File: config.mk
export PLATFORM = asap7
export DESIGN_NAME = process_scheduler
export DESIGN_NICKNAME = d
export VERILOG_FILES = /design/src/rtl/sched_pkg.sv /design/src/rtl/proc_table.sv /design/src/rtl/process_scheduler.sv
export SDC_FILE = /design/constraint.sdc
export NUM_CORES = 1
export LEC_CHECK = 0
export BUFFER_PORTS_ARGS = -buffer_cell BUFx2_ASAP7_75t_R
export CAP_MARGIN = 10
export CORE_AREA = 1 1 22.9 31.8
export CORNER = WC
export DETAILED_ROUTE_END_ITERATION = 8
export DIE_AREA = 0 0 23.9 32.8
export GPL_TIMING_DRIVEN = 0
export PLACE_DENSITY = 0.64
export SKIP_CTS_REPAIR_TIMING = 1
export SYNTH_ARGS = -nofsm -noshare
export SYNTH_HDL_FRONTEND = slang
export SYNTH_SLANG_ARGS = --single-unit
File: constraint.sdc
# times in ps, capacitances in fF
create_clock -name clock -period 1534 [get_ports clock]
set_clock_uncertainty 10 [all_clocks]
set_input_delay 460.2 -clock clock [delete_from_list [all_inputs] [get_ports clock]]
set_output_delay 460.2 -clock clock [all_outputs]
set_load 2 [all_outputs]
File: src/rtl/sched_pkg.sv
// sched_pkg: shared types and constants for the process scheduler.
//   NPROC       number of process-table entries (PID 0 is the OS)
//   PID_W       PID width, clog2(NPROC)
//   OS_IDLE_PC  PC loaded when no user process is READY
//   PID_OS      PID reserved for the OS, never scheduled
package sched_pkg;

  localparam int               NPROC      = 8;
  localparam int               PID_W      = $clog2(NPROC);
  localparam logic [31:0]      OS_IDLE_PC = 32'd0;
  localparam logic [PID_W-1:0] PID_OS     = '0;

  typedef enum logic [2:0] {
    ST_FREE,
    ST_READY,
    ST_RUNNING,
    ST_BLOCKED,
    ST_DONE
  } entry_st_t;

  typedef enum logic [1:0] {
    S_IDLE,
    S_SAVE,
    S_SCAN,
    S_LOAD
  } fsm_t;

  typedef enum logic [1:0] {
    EV_NONE,
    EV_FIM,
    EV_IO,
    EV_TROCA
  } event_t;

  // Round-robin successor; the OS slot is stepped over without costing a cycle.
  function automatic logic [PID_W-1:0] next_pid(input logic [PID_W-1:0] p);
    logic [PID_W-1:0] n;
    n = p + PID_W'(1);
    if (n == PID_OS) n = PID_OS + PID_W'(1);
    return n;
  endfunction

endpackage

File: src/rtl/proc_table.sv
// proc_table: NPROC-entry register file holding state and saved PC per PID.
//   run_*   mark the newly loaded process RUNNING
//   save_*  write-back of the interrupted process (state, optional PC)
//   io_*    IO completion: BLOCKED -> READY
//   cr_*    process creation: FREE/DONE -> READY with a start PC
//   rd_*    combinational read by PID for the scan
module proc_table
  import sched_pkg::*;
(
  input  logic             clock,
  input  logic             reset,
  input  logic             run_en,
  input  logic [PID_W-1:0] run_pid,
  input  logic             save_en,
  input  logic [PID_W-1:0] save_pid,
  input  entry_st_t        save_st,
  input  logic             save_pc_en,
  input  logic [31:0]      save_pc,
  input  logic             io_en,
  input  logic [PID_W-1:0] io_pid,
  input  logic             cr_en,
  input  logic [PID_W-1:0] cr_pid,
  input  logic [31:0]      cr_pc,
  input  logic [PID_W-1:0] rd_pid,
  output entry_st_t        rd_st,
  output logic [31:0]      rd_pc
);

  entry_st_t   st_q [NPROC];
  entry_st_t   st_d [NPROC];
  logic [31:0] pc_q [NPROC];
  logic [31:0] pc_d [NPROC];

  // Writers are applied in order so the later one sees the earlier one's
  // result: a process blocked in SAVE and released by io_done in the same
  // cycle ends up READY.
  always_comb begin
    for (int i = 0; i < NPROC; i++) begin
      st_d[i] = st_q[i];
      pc_d[i] = pc_q[i];
      if (run_en && run_pid == PID_W'(i)) st_d[i] = ST_RUNNING;
      if (save_en && save_pid == PID_W'(i)) begin
        st_d[i] = save_st;
        if (save_pc_en) pc_d[i] = save_pc;
      end
      if (io_en && io_pid == PID_W'(i) && st_d[i] == ST_BLOCKED) st_d[i] = ST_READY;
      if (cr_en && cr_pid == PID_W'(i) && cr_pid != PID_OS &&
          (st_d[i] == ST_FREE || st_d[i] == ST_DONE)) begin
        st_d[i] = ST_READY;
        pc_d[i] = cr_pc;
      end
    end
  end

  always_ff @(posedge clock) begin
    if (reset) begin
      for (int i = 0; i < NPROC; i++) begin
        st_q[i] <= ST_FREE;
        pc_q[i] <= '0;
      end
    end else begin
      for (int i = 0; i < NPROC; i++) begin
        st_q[i] <= st_d[i];
        pc_q[i] <= pc_d[i];
      end
    end
  end

  assign rd_st = st_q[rd_pid];
  assign rd_pc = pc_q[rd_pid];

endmodule

File: src/rtl/process_scheduler.sv
// process_scheduler: round-robin context switcher fed by the quantum counter.
//   troca_contexto / intrucaoIOContexto / fimProcesso  switch events
//   pc_processo_trocado  resume PC of the interrupted process
//   create_*, io_done_*  table updates, accepted in every state
//   pc_load/pc_next      one-cycle PC load towards fetch
//   processo_atual       running PID; busy stalls the CPU; sched_idle = OS idle
//
// state  | meaning
// S_IDLE | a process (or the OS idle loop) runs; waiting for a switch event
// S_SAVE | write back the interrupted process per the latched event
// S_SCAN | test one candidate PID per cycle for READY
// S_LOAD | pc_load pulse, selected PID marked RUNNING
module process_scheduler
  import sched_pkg::*;
(
  input  logic             clock,
  input  logic             reset,
  input  logic             troca_contexto,
  input  logic             intrucaoIOContexto,
  input  logic             fimProcesso,
  input  logic [31:0]      pc_processo_trocado,
  input  logic             create_valid,
  input  logic [PID_W-1:0] create_pid,
  input  logic [31:0]      create_pc,
  input  logic             io_done_valid,
  input  logic [PID_W-1:0] io_done_pid,
  output logic             pc_load,
  output logic [31:0]      pc_next,
  output logic [PID_W-1:0] processo_atual,
  output logic             busy,
  output logic             sched_idle
);

  fsm_t             state_q, state_d;
  event_t           ev_q, ev_d;
  logic [31:0]      saved_pc_q, saved_pc_d;
  logic [PID_W-1:0] scan_idx_q, scan_idx_d;
  logic [PID_W-1:0] scan_cnt_q, scan_cnt_d;
  logic [PID_W-1:0] cur_q, cur_d;
  logic             pc_load_q, pc_load_d;
  logic [31:0]      pc_next_q, pc_next_d;
  logic             busy_q, busy_d;
  logic             idle_q, idle_d;

  logic             save_en, save_pc_en, run_en;
  entry_st_t        save_st;
  entry_st_t        rd_st;
  logic [31:0]      rd_pc;

  always_comb begin
    state_d    = state_q;
    ev_d       = ev_q;
    saved_pc_d = saved_pc_q;
    scan_idx_d = scan_idx_q;
    scan_cnt_d = scan_cnt_q;
    cur_d      = cur_q;
    pc_load_d  = 1'b0;
    pc_next_d  = pc_next_q;
    busy_d     = busy_q;
    idle_d     = idle_q;
    save_en    = 1'b0;
    save_pc_en = 1'b0;
    save_st    = ST_READY;
    run_en     = 1'b0;
    case (state_q)
      S_IDLE: begin
        if (cur_q == PID_OS) begin
          // Nothing to save for the OS; a finish from it is meaningless.
          if (troca_contexto || intrucaoIOContexto) begin
            state_d    = S_SCAN;
            busy_d     = 1'b1;
            scan_idx_d = next_pid(PID_OS);
            scan_cnt_d = PID_W'(NPROC - 2);
          end
        end else if (fimProcesso || intrucaoIOContexto || troca_contexto) begin
          ev_d       = fimProcesso ? EV_FIM : (intrucaoIOContexto ? EV_IO : EV_TROCA);
          saved_pc_d = pc_processo_trocado;
          state_d    = S_SAVE;
          busy_d     = 1'b1;
        end
      end
      S_SAVE: begin
        save_en = 1'b1;
        case (ev_q)
          EV_FIM:  save_st = ST_DONE;
          EV_IO:   begin save_st = ST_BLOCKED; save_pc_en = 1'b1; end
          default: begin save_st = ST_READY;   save_pc_en = 1'b1; end
        endcase
        state_d    = S_SCAN;
        scan_idx_d = next_pid(cur_q);
        scan_cnt_d = PID_W'(NPROC - 2);
      end
      S_SCAN: begin
        // scan_cnt is a down-counter of remaining candidates; at zero the
        // current entry is the last one (the interrupted process itself).
        if (rd_st == ST_READY) begin
          state_d   = S_LOAD;
          cur_d     = scan_idx_q;
          pc_next_d = rd_pc;
          idle_d    = 1'b0;
          pc_load_d = 1'b1;
        end else if (scan_cnt_q == '0) begin
          state_d   = S_LOAD;
          cur_d     = PID_OS;
          pc_next_d = OS_IDLE_PC;
          idle_d    = 1'b1;
          pc_load_d = 1'b1;
        end else begin
          scan_cnt_d = scan_cnt_q - PID_W'(1);
          scan_idx_d = next_pid(scan_idx_q);
        end
      end
      S_LOAD: begin
        run_en  = (cur_q != PID_OS);
        state_d = S_IDLE;
        busy_d  = 1'b0;
      end
      default: state_d = S_IDLE;
    endcase
  end

  always_ff @(posedge clock) begin
    if (reset) begin
      state_q    <= S_IDLE;
      ev_q       <= EV_NONE;
      saved_pc_q <= '0;
      scan_idx_q <= '0;
      scan_cnt_q <= '0;
      cur_q      <= PID_OS;
      pc_load_q  <= 1'b0;
      pc_next_q  <= '0;
      busy_q     <= 1'b0;
      idle_q     <= 1'b1;
    end else begin
      state_q    <= state_d;
      ev_q       <= ev_d;
      saved_pc_q <= saved_pc_d;
      scan_idx_q <= scan_idx_d;
      scan_cnt_q <= scan_cnt_d;
      cur_q      <= cur_d;
      pc_load_q  <= pc_load_d;
      pc_next_q  <= pc_next_d;
      busy_q     <= busy_d;
      idle_q     <= idle_d;
    end
  end

  proc_table u_table (
    .clock      (clock),
    .reset      (reset),
    .run_en     (run_en),
    .run_pid    (cur_q),
    .save_en    (save_en),
    .save_pid   (cur_q),
    .save_st    (save_st),
    .save_pc_en (save_pc_en),
    .save_pc    (saved_pc_q),
    .io_en      (io_done_valid),
    .io_pid     (io_done_pid),
    .cr_en      (create_valid),
    .cr_pid     (create_pid),
    .cr_pc      (create_pc),
    .rd_pid     (scan_idx_q),
    .rd_st      (rd_st),
    .rd_pc      (rd_pc)
  );

  assign pc_load        = pc_load_q;
  assign pc_next        = pc_next_q;
  assign processo_atual = cur_q;
  assign busy           = busy_q;
  assign sched_idle     = idle_q;

endmodule

File: asap7_excerpts/config.mk
# From asap7/config.mk (excerpt)
# A value set with ?= is a default, which the design's own settings replace.
export DONT_USE_CELLS          = *x1p*_ASAP7* *xp*_ASAP7*
export DONT_USE_CELLS          += SDF* ICG*
export MIN_ROUTING_LAYER       ?= M2
export MIN_CLK_ROUTING_LAYER   ?= M4
export MAX_ROUTING_LAYER       ?= M7
File: asap7_excerpts/tech.lef
# From asap7/lef/asap7_tech_1x_201209.lef (excerpt)
LAYER M2
  TYPE ROUTING ;
  DIRECTION HORIZONTAL ;
  WIDTH 0.018 ;
  PITCH 0.045 0.036 ;
END M2
LAYER M3
  TYPE ROUTING ;
  DIRECTION VERTICAL ;
  PITCH 0.036 ;
  WIDTH 0.018 ;
END M3
LAYER M4
  TYPE ROUTING ;
  DIRECTION HORIZONTAL ;
  PITCH 0.048 ;
  WIDTH 0.024 ;
END M4
LAYER M5
  TYPE ROUTING ;
  DIRECTION VERTICAL ;
  PITCH 0.048 ;
  WIDTH 0.024 ;
END M5
LAYER M6
  TYPE ROUTING ;
  DIRECTION HORIZONTAL ;
  PITCH 0.064 ;
  WIDTH 0.032 ;
END M6
LAYER M7
  TYPE ROUTING ;
  DIRECTION VERTICAL ;
  PITCH 0.064 ;
  WIDTH 0.032 ;
  TYPE ROUTING ;
  DIRECTION VERTICAL ;
END M7
# From asap7/lef/asap7sc7p5t_28_R_1x_220121a.lef (excerpt)
SITE asap7sc7p5t
  CLASS CORE ;
  SIZE 0.054 BY 0.270 ;
END asap7sc7p5t
File: asap7_excerpts/setRC.tcl
# From asap7/setRC.tcl (excerpt)
# Resistance in kohm and capacitance in fF, per um of wire. Final timing uses extracted values instead.
set_layer_rc -layer M2 -resistance 4.62311E-02 -capacitance 1.84542E-01
set_layer_rc -layer M3 -resistance 3.63251E-02 -capacitance 1.53955E-01
set_layer_rc -layer M4 -resistance 2.03083E-02 -capacitance 1.89434E-01
set_layer_rc -layer M5 -resistance 1.93005E-02 -capacitance 1.71593E-01
set_layer_rc -layer M6 -resistance 1.18619E-02 -capacitance 1.76146E-01
set_layer_rc -layer M7 -resistance 1.25311E-02 -capacitance 1.47030E-01
set_wire_rc -signal -resistance 3.23151E-02 -capacitance 1.73323E-01
set_wire_rc -clock -resistance 5.13971E-02 -capacitance 1.44549E-01
File: asap7_excerpts/cells.lib
/* An excerpt, not the whole library; the values are those that the flow read. It holds, for a
   selection of cell families, the type with the most instances after synthesis (run 1). Some cells
   of the worst setup path after layout (run 1) are included. Some of that path's arcs have their
   delay table, in full. Further tables are examples, with their first few index points only. Units
   and nominal conditions, the same in each file, are given once. Everything else is left out. */
/* asap7/lib/NLDM/asap7sc7p5t_INVBUF_RVT_SS_nldm_220122.lib.gz */
library (asap7sc7p5t_INVBUF_RVT_SS_nldm_211120) {
  delay_model : table_lookup;
  capacitive_load_unit (1,ff);
  leakage_power_unit : "1pW";
  time_unit : "1ps";
  voltage_unit : "1V";
  nom_temperature : 100;
  nom_voltage : 0.63;
  operating_conditions (PVT_0P63V_100C) {
    process : 1;
    temperature : 100;
    voltage : 0.63;
  }
  lu_table_template (delay_template_7x7_x1) {
    variable_1 : input_net_transition;
    variable_2 : total_output_net_capacitance;
  }
  power_lut_template (power_template_7x7_x1) {
    variable_1 : input_transition_time;
    variable_2 : total_output_net_capacitance;
  }
  cell (BUFx2_ASAP7_75t_R) {
    area : 0.0729;
    leakage_power () {
      value : 1885.9;
    }
    pin (Y) {
      direction : output;
      function : "A";
      max_capacitance : 92.16;
      timing () {
        related_pin : "A";
        timing_sense : positive_unate;
        timing_type : combinational;
        cell_rise (delay_template_7x7_x1) {
          index_1 ("5, 10, 20, 40, 80, 160, 320");
          index_2 ("1.44, 2.88, 5.76, 11.52, 23.04, 46.08, 92.16");
          values ( \
            "24.4071, 29.7048, 39.3654, 58.0474, 95.0163, 168.819, 316.285", \
            "26.3042, 31.6256, 41.1868, 59.9505, 96.839, 170.67, 318.201", \
            "29.897, 35.1704, 44.8399, 63.53, 100.531, 174.337, 321.807", \
            "36.702, 41.9959, 51.6744, 70.2806, 107.291, 181.112, 328.579", \
            "46.8935, 52.3365, 62.1418, 80.8792, 117.768, 191.583, 339.081", \
            "60.9308, 66.7068, 76.5867, 95.437, 132.318, 205.994, 353.48", \
            "79.8397, 86.3696, 96.8407, 115.442, 152.355, 226.391, 373.977" \
          );
        }
      }
      internal_power () {
        related_pin : "A";
        rise_power (power_template_7x7_x1) {
          index_1 ("5, 10");
          index_2 ("1.44, 2.88");
          values ( \
            "0.136934, 0.143171", \
            "0.135041, 0.141069" \
          );
        }
      }
    }
    pin (A) {
      direction : input;
      capacitance : 0.5065;
    }
  }
  cell (INVx1_ASAP7_75t_R) {
    area : 0.04374;
    leakage_power () {
      value : 707.158;
    }
    pin (Y) {
      direction : output;
      function : "!A";
      max_capacitance : 46.08;
      timing () {
        related_pin : "A";
        timing_sense : negative_unate;
        timing_type : combinational;
        cell_fall (delay_template_7x7_x1) {
          index_1 ("5, 10, 20, 40, 80, 160, 320");
          index_2 ("0.72, 1.44, 2.88, 5.76, 11.52, 23.04, 46.08");
          values ( \
            "8.10077, 11.6397, 18.61, 32.5206, 60.4052, 116.053, 227.272", \
            "10.0385, 13.475, 20.5114, 34.4091, 62.2385, 117.783, 229.035", \
            "13.3213, 17.2632, 24.2587, 38.2193, 66.037, 121.527, 232.688", \
            "17.9629, 23.5335, 31.9242, 45.8725, 73.6283, 129.002, 240.03", \
            "24.2246, 32.2549, 44.0278, 61.344, 89.3587, 144.255, 254.776", \
            "32.7812, 43.8698, 60.0924, 84.6722, 119.795, 176.055, 286.655", \
            "43.8774, 59.4999, 82.2933, 116.631, 166.354, 236.966, 349.355" \
          );
        }
      }
    }
    pin (A) {
      direction : input;
      capacitance : 0.578766;
    }
  }
}
/* asap7/lib/NLDM/asap7sc7p5t_SEQ_RVT_SS_nldm_220123.lib */
library (asap7sc7p5t_SEQ_RVT_SS_nldm_220123) {
  power_lut_template (passive_power_template_7x1) {
    variable_1 : input_transition_time;
  }
  cell (DFFHQNx1_ASAP7_75t_R) {
    area : 0.2916;
    leakage_power () {
      value : 3148.24;
    }
    pin (QN) {
      direction : output;
      function : "IQN";
      max_capacitance : 46.08;
    }
    pin (CLK) {
      direction : input;
      capacitance : 0.446638;
      internal_power () {
        when : "(!D * !QN)";
        fall_power (passive_power_template_7x1) {
          index_1 ("5, 10, 20");
          values ( \
            "0.451302, 0.449199, 0.445102" \
          );
        }
      }
    }
    pin (D) {
      direction : input;
      capacitance : 0.524726;
    }
    ff (IQN,IQNN) {
      clocked_on : "CLK";
      next_state : "!D";
    }
  }
}
/* asap7/lib/NLDM/asap7sc7p5t_SIMPLE_RVT_SS_nldm_211120.lib.gz */
library (asap7sc7p5t_SIMPLE_RVT_SS_nldm_211120) {
  cell (NAND2x1_ASAP7_75t_R) {
    area : 0.08748;
    leakage_power () {
      value : 1019.9;
    }
    pin (Y) {
      direction : output;
      function : "(!A) + (!B)";
      max_capacitance : 46.08;
    }
    pin (A) {
      direction : input;
      capacitance : 0.924899;
    }
    pin (B) {
      direction : input;
      capacitance : 0.924444;
    }
  }
}
# The excerpt's cells in the synthesized netlist (run 1)
# synth_cells_by_type
cell	count	total_area_um2
DFFHQNx1	363	105.851
BUFx2	318	23.182
NAND2x1	251	21.957
INVx1	233	10.191
other types (35)	1216	136.935
total	2381	298.117

# Cell delays on the worst setup path of the routed design (run 1)
# Extracted parasitics: loads include the wires, and delays are computed at the effective capacitance, not at the whole load.
# layout_path_start
path_kind	flip-flop to output port
launch_clock_arrival_ps	129.8
# layout_path_arcs
cell	pins	edges	input_wire_delay_ps	input_transition_ps	load_fF	arc_delay_ps	out_arrival_ps
DFFHQNx1	CLK -> QN	rise -> rise	0.0	22.9	3.60	100.7	230.6
BUFx2	A -> Y	rise -> rise	0.2	69.8	8.58	68.1	298.8
INVx1	A -> Y	rise -> fall	1.3	69.9	2.89	41.0	341.1
BUFx2	A -> Y	fall -> fall	0.2	45.1	2.18	43.7	385.0
# layout_capture
arrival_time_ps	385.2
required_ps	1063.8
slack_ps	678.6

==> summary.txt, run 1 <==
Clock network
  – Root buf cell: BUFx8
  – Deepest clock path buffer count: 3
  – Reg clk slew, reported paths: about 24 ps
  – Clock sink count: 363
  – CTS tree: done
  – Clk Latency, worst-skew pair: 132 ps
  – CTS H-Tree Depth: 1
  – Num CTS Buffers: 21

Logic synthesis
  – Mean area per synthesized cell: roughly 0.13 sq um
  – Netlist cell types: 39
  – Post-Syn Area: roughly 300 sq um
  – Synth async-reset ratio: 0
  – Synth area leader: DFFHQNx1
  – Register area share after synthesis: 0.355
  – Synth Flop Type: DFFHQNx1
  – Synth area leaders: DFFHQNx1 36%, OA211x2 7.9%, BUFx2 7.8%
  – Yosys top cell area share: 0.355
  – Cell count after synthesis: about 2,400
  – Yosys Warn Count: 1
  – Yosys reg bits: about 360
  – Post-Syn Nets: ~2,500

Die
  – Die Y-Extent: 32.8 microns
  – Core box area: 667 sq um
  – Die Area: 784 sq um
  – Rows: 113
  – Initial core utilization: 0.447
  – I/O Pins: approximately 120
  – Die extent in x: between 20 and 25 microns

Critical path
  – Critical Path AT: between 300 and 400 ps
  – CP Capture Type: primary output
  – Critical path type: reg -> out
  – Worst Path Required: 1064 ps
  – Startpoint types: flop
  – Crit path max fanout: 10

Final layout
  – Fillers: approximately 3,400
  – Most common cell after layout, fill and taps aside: BUFx2
  – Diodes inserted: 0
  – Most frequent cells in the layout: 437 x BUFx2, 363 x DFFHQNx1, 251 x NAND2x1
  – Synth-to-layout area growth: 7.59%
  – Fraction of layout cells with a size suffix above 1: 0.448
  – Final core occ: 0.481
  – Nets: 2,595

Hold path
  – Hold WC Path Type: reg -> reg

Detailed routing
  – Routed Antenna Nets: 0
  – Total routed wirelength: 9450 microns
  – # DRC: 0
  – DRT Pass-1 Iters: 5
  – Via density: between 8 and 9
  – Vias post-DR: around 24,000
  – Initial DRC count: about 720
  – DR WL/cell: between 3 and 4 microns

Global route
  – Vias in the first global route: 20,908
  – First-pass GRT wire length: between 10,000 and 15,000 microns
  – Global route overflow: 0
  – GRT Resource Usage Total: 0.140
  – Pin count of the biggest net entering global routing: 23

Timing
  – Period utilization: 0.558
  – Setup TNS: 0 ps
  – RSZ-0062 raised after global routing: no
  – Tightest Pin Transition: 139 ps
  – Slew margin rel.: 0.564
  – Max Slew Vio Count: 0
  – Final-report setup violation count: 0
  – F_max: ~1200 MHz
  – Final hold violations: 0
  – Crit path time final: 855 ps

Placed design
  – Gpl congestion: approximately 0.6
  – Post-DP HPWL: about 7000 microns
  – Input/output buffers: ~110

Pwr
  – Leak Pwr: between 4000 and 5000 nW
  – Pwr/cell area: about 2100 nW/um^2
  – Worst vdd ir: roughly 1.3 mV
  – Total Power: 0.682 mW

Job
  – Max_cap viols: 0

Run status
  – Status: completed
-- through the flow --
step	hold slack, ps	cells	instance area [sq um]	worst slack (ps)
final	69.9	2756	321	679
after CTS	68.9	2756	321	683
after global routing	72.4	2756	321	672
after floorplan	64.5	2381	298	767
after detailed placement	67.6	2721	313	638
after global placement	68.0	2721	313	636
-- worst paths after layout --
| path | start | to | slack, ps | depth (start not counted) |
|---|---|---|---|---|
| worst max register to register | state_q[0]$_SDFFE_PP0P_ | u_table.pc_q[0][23]$_SDFFCE_PN0P_ | 931 | 8 |
| worst min-delay path | pc_next[2]$_SDFFE_PP0P_ | pc_next[2]$_SDFFE_PP0P_ | 70 | 1 |
| worst max-delay path | processo_atual[1]$_SDFFE_PP0P_ | processo_atual[1] | 679 | 3 |
| worst min register to register | pc_next[2]$_SDFFE_PP0P_ | pc_next[2]$_SDFFE_PP0P_ | 70 | 1 |
-- power breakdown --
part	switching, mW	leakage [nW]	internal (mW)
Combinational	0.148	3580	0.114
Clock	0.0783	160	0.0786
Sequential	0.0100	928	0.248
Total	0.236	4660	0.441
-- flip-flops by register name, indices dropped and copies added (netlist names), named ones only --
signal	count
busy	1
scan_idx_q	3
pc_load	1
saved_pc_q	32
processo_atual	3
state_q	2
pc_next	32
sched_idle	1
ev_q	2
u_table.st_q	24
scan_cnt_q	3
u_table.pc_q	256
-- cells by family (layout without fill, tap and decap cells) --
family	count (synthesis)	after routing	synth area share
xor+xnor	2	2	0.00108
simple gates	773	773	0.231
compound gates	660	660	0.289
flops	363	363	0.355
buf+inv	583	732	0.124
-- worst max-delay path, cell delays in order, from the launching register on --
cell      delay [ps]
DFFHQNx1         101
BUFx2             68
INVx1             41
BUFx2             44
-- cell usage after synthesis (45+ instances only) --
master    instances
AND2x2          175
AND3x1          152
AO21x1           45
AO222x2          96
AOI211x1        103
BUFx2           318
DFFHQNx1        363
INVx1           233
NAND2x1         251
NOR2x1           46
OA211x2         202
OA21x2          115
OR3x1            76
-- metal layers --
layer	GRT usage	up-vias	wire length [microns]
M1	-	8486	-
M2	0.302	13349	3210
M3	0.311	1819	4890
M4	0.0327	258	1030
M5	0.0285	11	304
M6	0.000804	5	12
M7	0.000921	-	6
-- cell type report --
type	instances	area, sq um	area share
Multi-Input combinational cell	1435	155	0.485
Sequential cell	363	106	0.330
Buffer	348	26.5	0.0827
Inverter	235	10.3	0.0322
Timing Repair Buffer	114	8.31	0.0259
Clock buffer	31	7.42	0.0231
Tap cell	226	6.59	0.0205
Clock inverter	4	0.292	0.000909
Power figures use the tool's default switching activity.
==> inputs of run 2 (changes only) <==
ABC_AREA = 1   (was not set)
CORE_AREA = 1 1 24.7 34.3   (was 1 1 22.9 31.8)
DIE_AREA = 0 0 25.7 35.3   (was 0 0 23.9 32.8)
clock period = 799 ps   (was 1534 ps; I/O delays follow)
==> summary.txt, run 2 <==
Detailed routing
  – Routed M4 length: between 1000 and 1500 microns
  – DR WL/cell: about 3.3 microns
  – # DRC: 0
  – Routed Antenna Nets: 0
  – Via density: a little over 8
  – Vias post-DR: ~26,000
  – Total routed wirelength: roughly 11,000 microns
  – Detail Route M3 WL: roughly 5500 microns
  – DRT M2 WL: 3620 microns
  – DRT Pass-1 Iters: 6
  – Initial DRC count: about 410

Final layout
  – Largest register by flop count: u_table.pc_q
  – Diodes inserted: 0
  – Fraction of layout cells with a size suffix above 1: 0.213
  – Nets: 2,993
  – Synth-to-layout area growth: 6.44%
  – Fillers: roughly 4,000
  – Max reg flops: 256
  – Most frequent cells in the layout: 510 x OAI21x1, 389 x INVx1, 363 x DFFHQNx1
  – Most common cell after layout, fill and taps aside: OAI21x1

Clock network
  – Num CTS Buffers: 22
  – Clk Latency, worst-skew pair: approximately 140 ps
  – Reg clk slew, reported paths: approximately 27 ps
  – CTS H-Tree Depth: 1
  – Deepest clock path buffer count: 3
  – Clock sink count: approximately 360
  – Root buf cell: BUFx8
  – CTS tree: done

Critical path
  – R2R Setup Slk: around 84 ps
  – Startpoint types: flop
  – Crit path max fanout: 10
  – Critical Path AT: roughly 810 ps
  – CP Capture Type: flop
  – FF-to-FF path depth: 10
  – Critical path type: reg -> reg
  – Origin of the critical flop-to-flop path: state_q[1]$_SDFFE_PP0P_
  – Crit Reg-Reg Endpoint: u_table.pc_q[7][20]$_SDFFCE_PP0P_
  – Worst Path Required: roughly 900 ps

Die
  – Initial core utilization: 0.444
  – Die extent in x: ~26 microns
  – Rows: roughly 120
  – Die Area: between 900 and 1000 sq um
  – I/O Pins: about 120
  – Die Y-Extent: roughly 35 microns
  – Core box area: just under 800 sq um

Logic synthesis
  – Post-Syn Nets: 2,888
  – Synth async-reset ratio: 0
  – Netlist cell types: 32
  – Synth area leader: DFFHQNx1
  – Post-Syn Area: about 350 sq um
  – Yosys Warn Count: 1
  – Commonest cells in the netlist: 510 x OAI21x1, 389 x INVx1, 363 x DFFHQNx1
  – Synth Flop Type: DFFHQNx1
  – Yosys top cell area share: 0.303
  – Cell count after synthesis: ~2,800
  – Register area share after synthesis: 0.303
  – Most frequent cell after synthesis: OAI21x1
  – Mean area per synthesized cell: 0.124 sq um
  – Yosys reg bits: 363
  – Synth area leaders: DFFHQNx1 30%, OAI21x1 17%, NAND3x1 12%

Hold path
  – Hold path cells: 1
  – Hold WC Path Type: reg -> reg
  – Min-delay src: u_table.pc_q[0][8]$_SDFFCE_PN0P_
  – Hold Path End: u_table.pc_q[0][8]$_SDFFCE_PN0P_

Run status
  – Status: completed

Timing
  – Final-report setup violation count: 0
  – Minimum hold slack: between 60 and 70 ps
  – Period utilization: 0.895
  – Max Slew Vio Count: 0
  – Final WS setup: about 84 ps
  – Final hold violations: 0
  – RSZ-0062 raised after global routing: no
  – Tightest Pin Transition: approximately 230 ps
  – F_max: 1400 MHz
  – Setup TNS: 0 ps
  – Crit path time final: between 700 and 800 ps
  – Slew margin rel.: 0.274

Global route
  – Vias in the first global route: 23,816
  – First-pass GRT wire length: 14,900 microns
  – Pin count of the biggest net entering global routing: 23
  – GRT Resource Usage Total: 0.137
  – Global route overflow: 0

Placed design
  – Post-DP HPWL: roughly 8000 microns
  – Gpl congestion: approximately 0.65
  – Dpl ws: 94.4 ps
  – Input/output buffers: 81

Pwr
  – Leak Pwr: 4850 nW
  – Worst vdd ir: around 1.6 mV
  – Pwr/cell area: around 3000 nW/um^2

Job
  – Max_cap viols: 0
run 2: worst max-delay path by stage:
stage                            startpoint  slack [ps]  depth (start not counted)                                 to
floorplan                      create_valid         216                         10  u_table.pc_q[5][10]$_SDFFCE_PN0P_
global placement               create_valid         101                         11  u_table.pc_q[7][19]$_SDFFCE_PP0P_
detailed placement             create_valid          94                         11  u_table.pc_q[7][19]$_SDFFCE_PP0P_
CTS                 state_q[1]$_SDFFE_PP0P_         115                         10  u_table.pc_q[7][20]$_SDFFCE_PP0P_
global route        state_q[1]$_SDFFE_PP0P_          90                         10  u_table.pc_q[7][20]$_SDFFCE_PP0P_
finish              state_q[1]$_SDFFE_PP0P_          84                         10  u_table.pc_q[7][20]$_SDFFCE_PP0P_
run 2: kinds of logic after synthesis:
| group | Yosys count | share of synthesized area |
|---|---|---|
| AO/OA/AOI/OAI | 1073 | 0.351 |
| flip-flops | 363 | 0.303 |
| XOR/XNOR | 1 | 0.000459 |
| buffers and inverters | 692 | 0.114 |
| AND/OR/NAND/NOR | 682 | 0.232 |
run 2: layout make-up:
cell class / instances / area (sq um) / share of cell area
clock inverter: 7 / 0.539 / 0.00145
clock buffer: 31 / 8.88 / 0.0239
sequential: 363 / 106 / 0.285
buffer: 292 / 22.0 / 0.0592
timing repair buffer: 81 / 5.90 / 0.0159
multi-input combinational: 1756 / 204 / 0.548
tap: 246 / 7.17 / 0.0193
inverter: 400 / 17.7 / 0.0476
run 2: worst max-delay path: stages (launching register included):
cell and delay, ps:
DFFHQNx1 104, INVx2 41, NOR2x2 46, NAND3x1 123
NAND3x2 72, NOR2x2 42, INVx2 41, AOI21x1 67
BUFx3 78, NAND2x1 27, NAND2x1 18
run 2: report_power, final:
| group | switching (mW) | internal (mW) |
|---|---|---|
| logic | 0.200 | 0.0872 |
| registers | 0.00439 | 0.439 |
| clock network | 0.160 | 0.187 |
| total | 0.364 | 0.714 |
run 2: stage by stage:
step                      utilization  cells  total power [mW]  area, sq um
after global placement          0.461   3138             0.744          362
after global routing            0.473   3176              1.10          372
after floorplan                     -   2811             0.685          349
after detailed placement        0.461   3138             0.746          362
final                           0.473   3176              1.08          372
after CTS                       0.473   3176              1.08          372
run 2: metal layers:
| metal | track usage | share of wire | up-vias |
|---|---|---|---|
| M5 | 0.0266 | 0.028 | 9 |
| M7 | 0.00148 | 0.0013 | - |
| M3 | 0.307 | 0.52 | 1671 |
| M6 | 0.00102 | 0.00086 | 8 |
| M1 | - | - | 9495 |
| M2 | 0.291 | 0.34 | 14834 |
| M4 | 0.0323 | 0.10 | 207 |
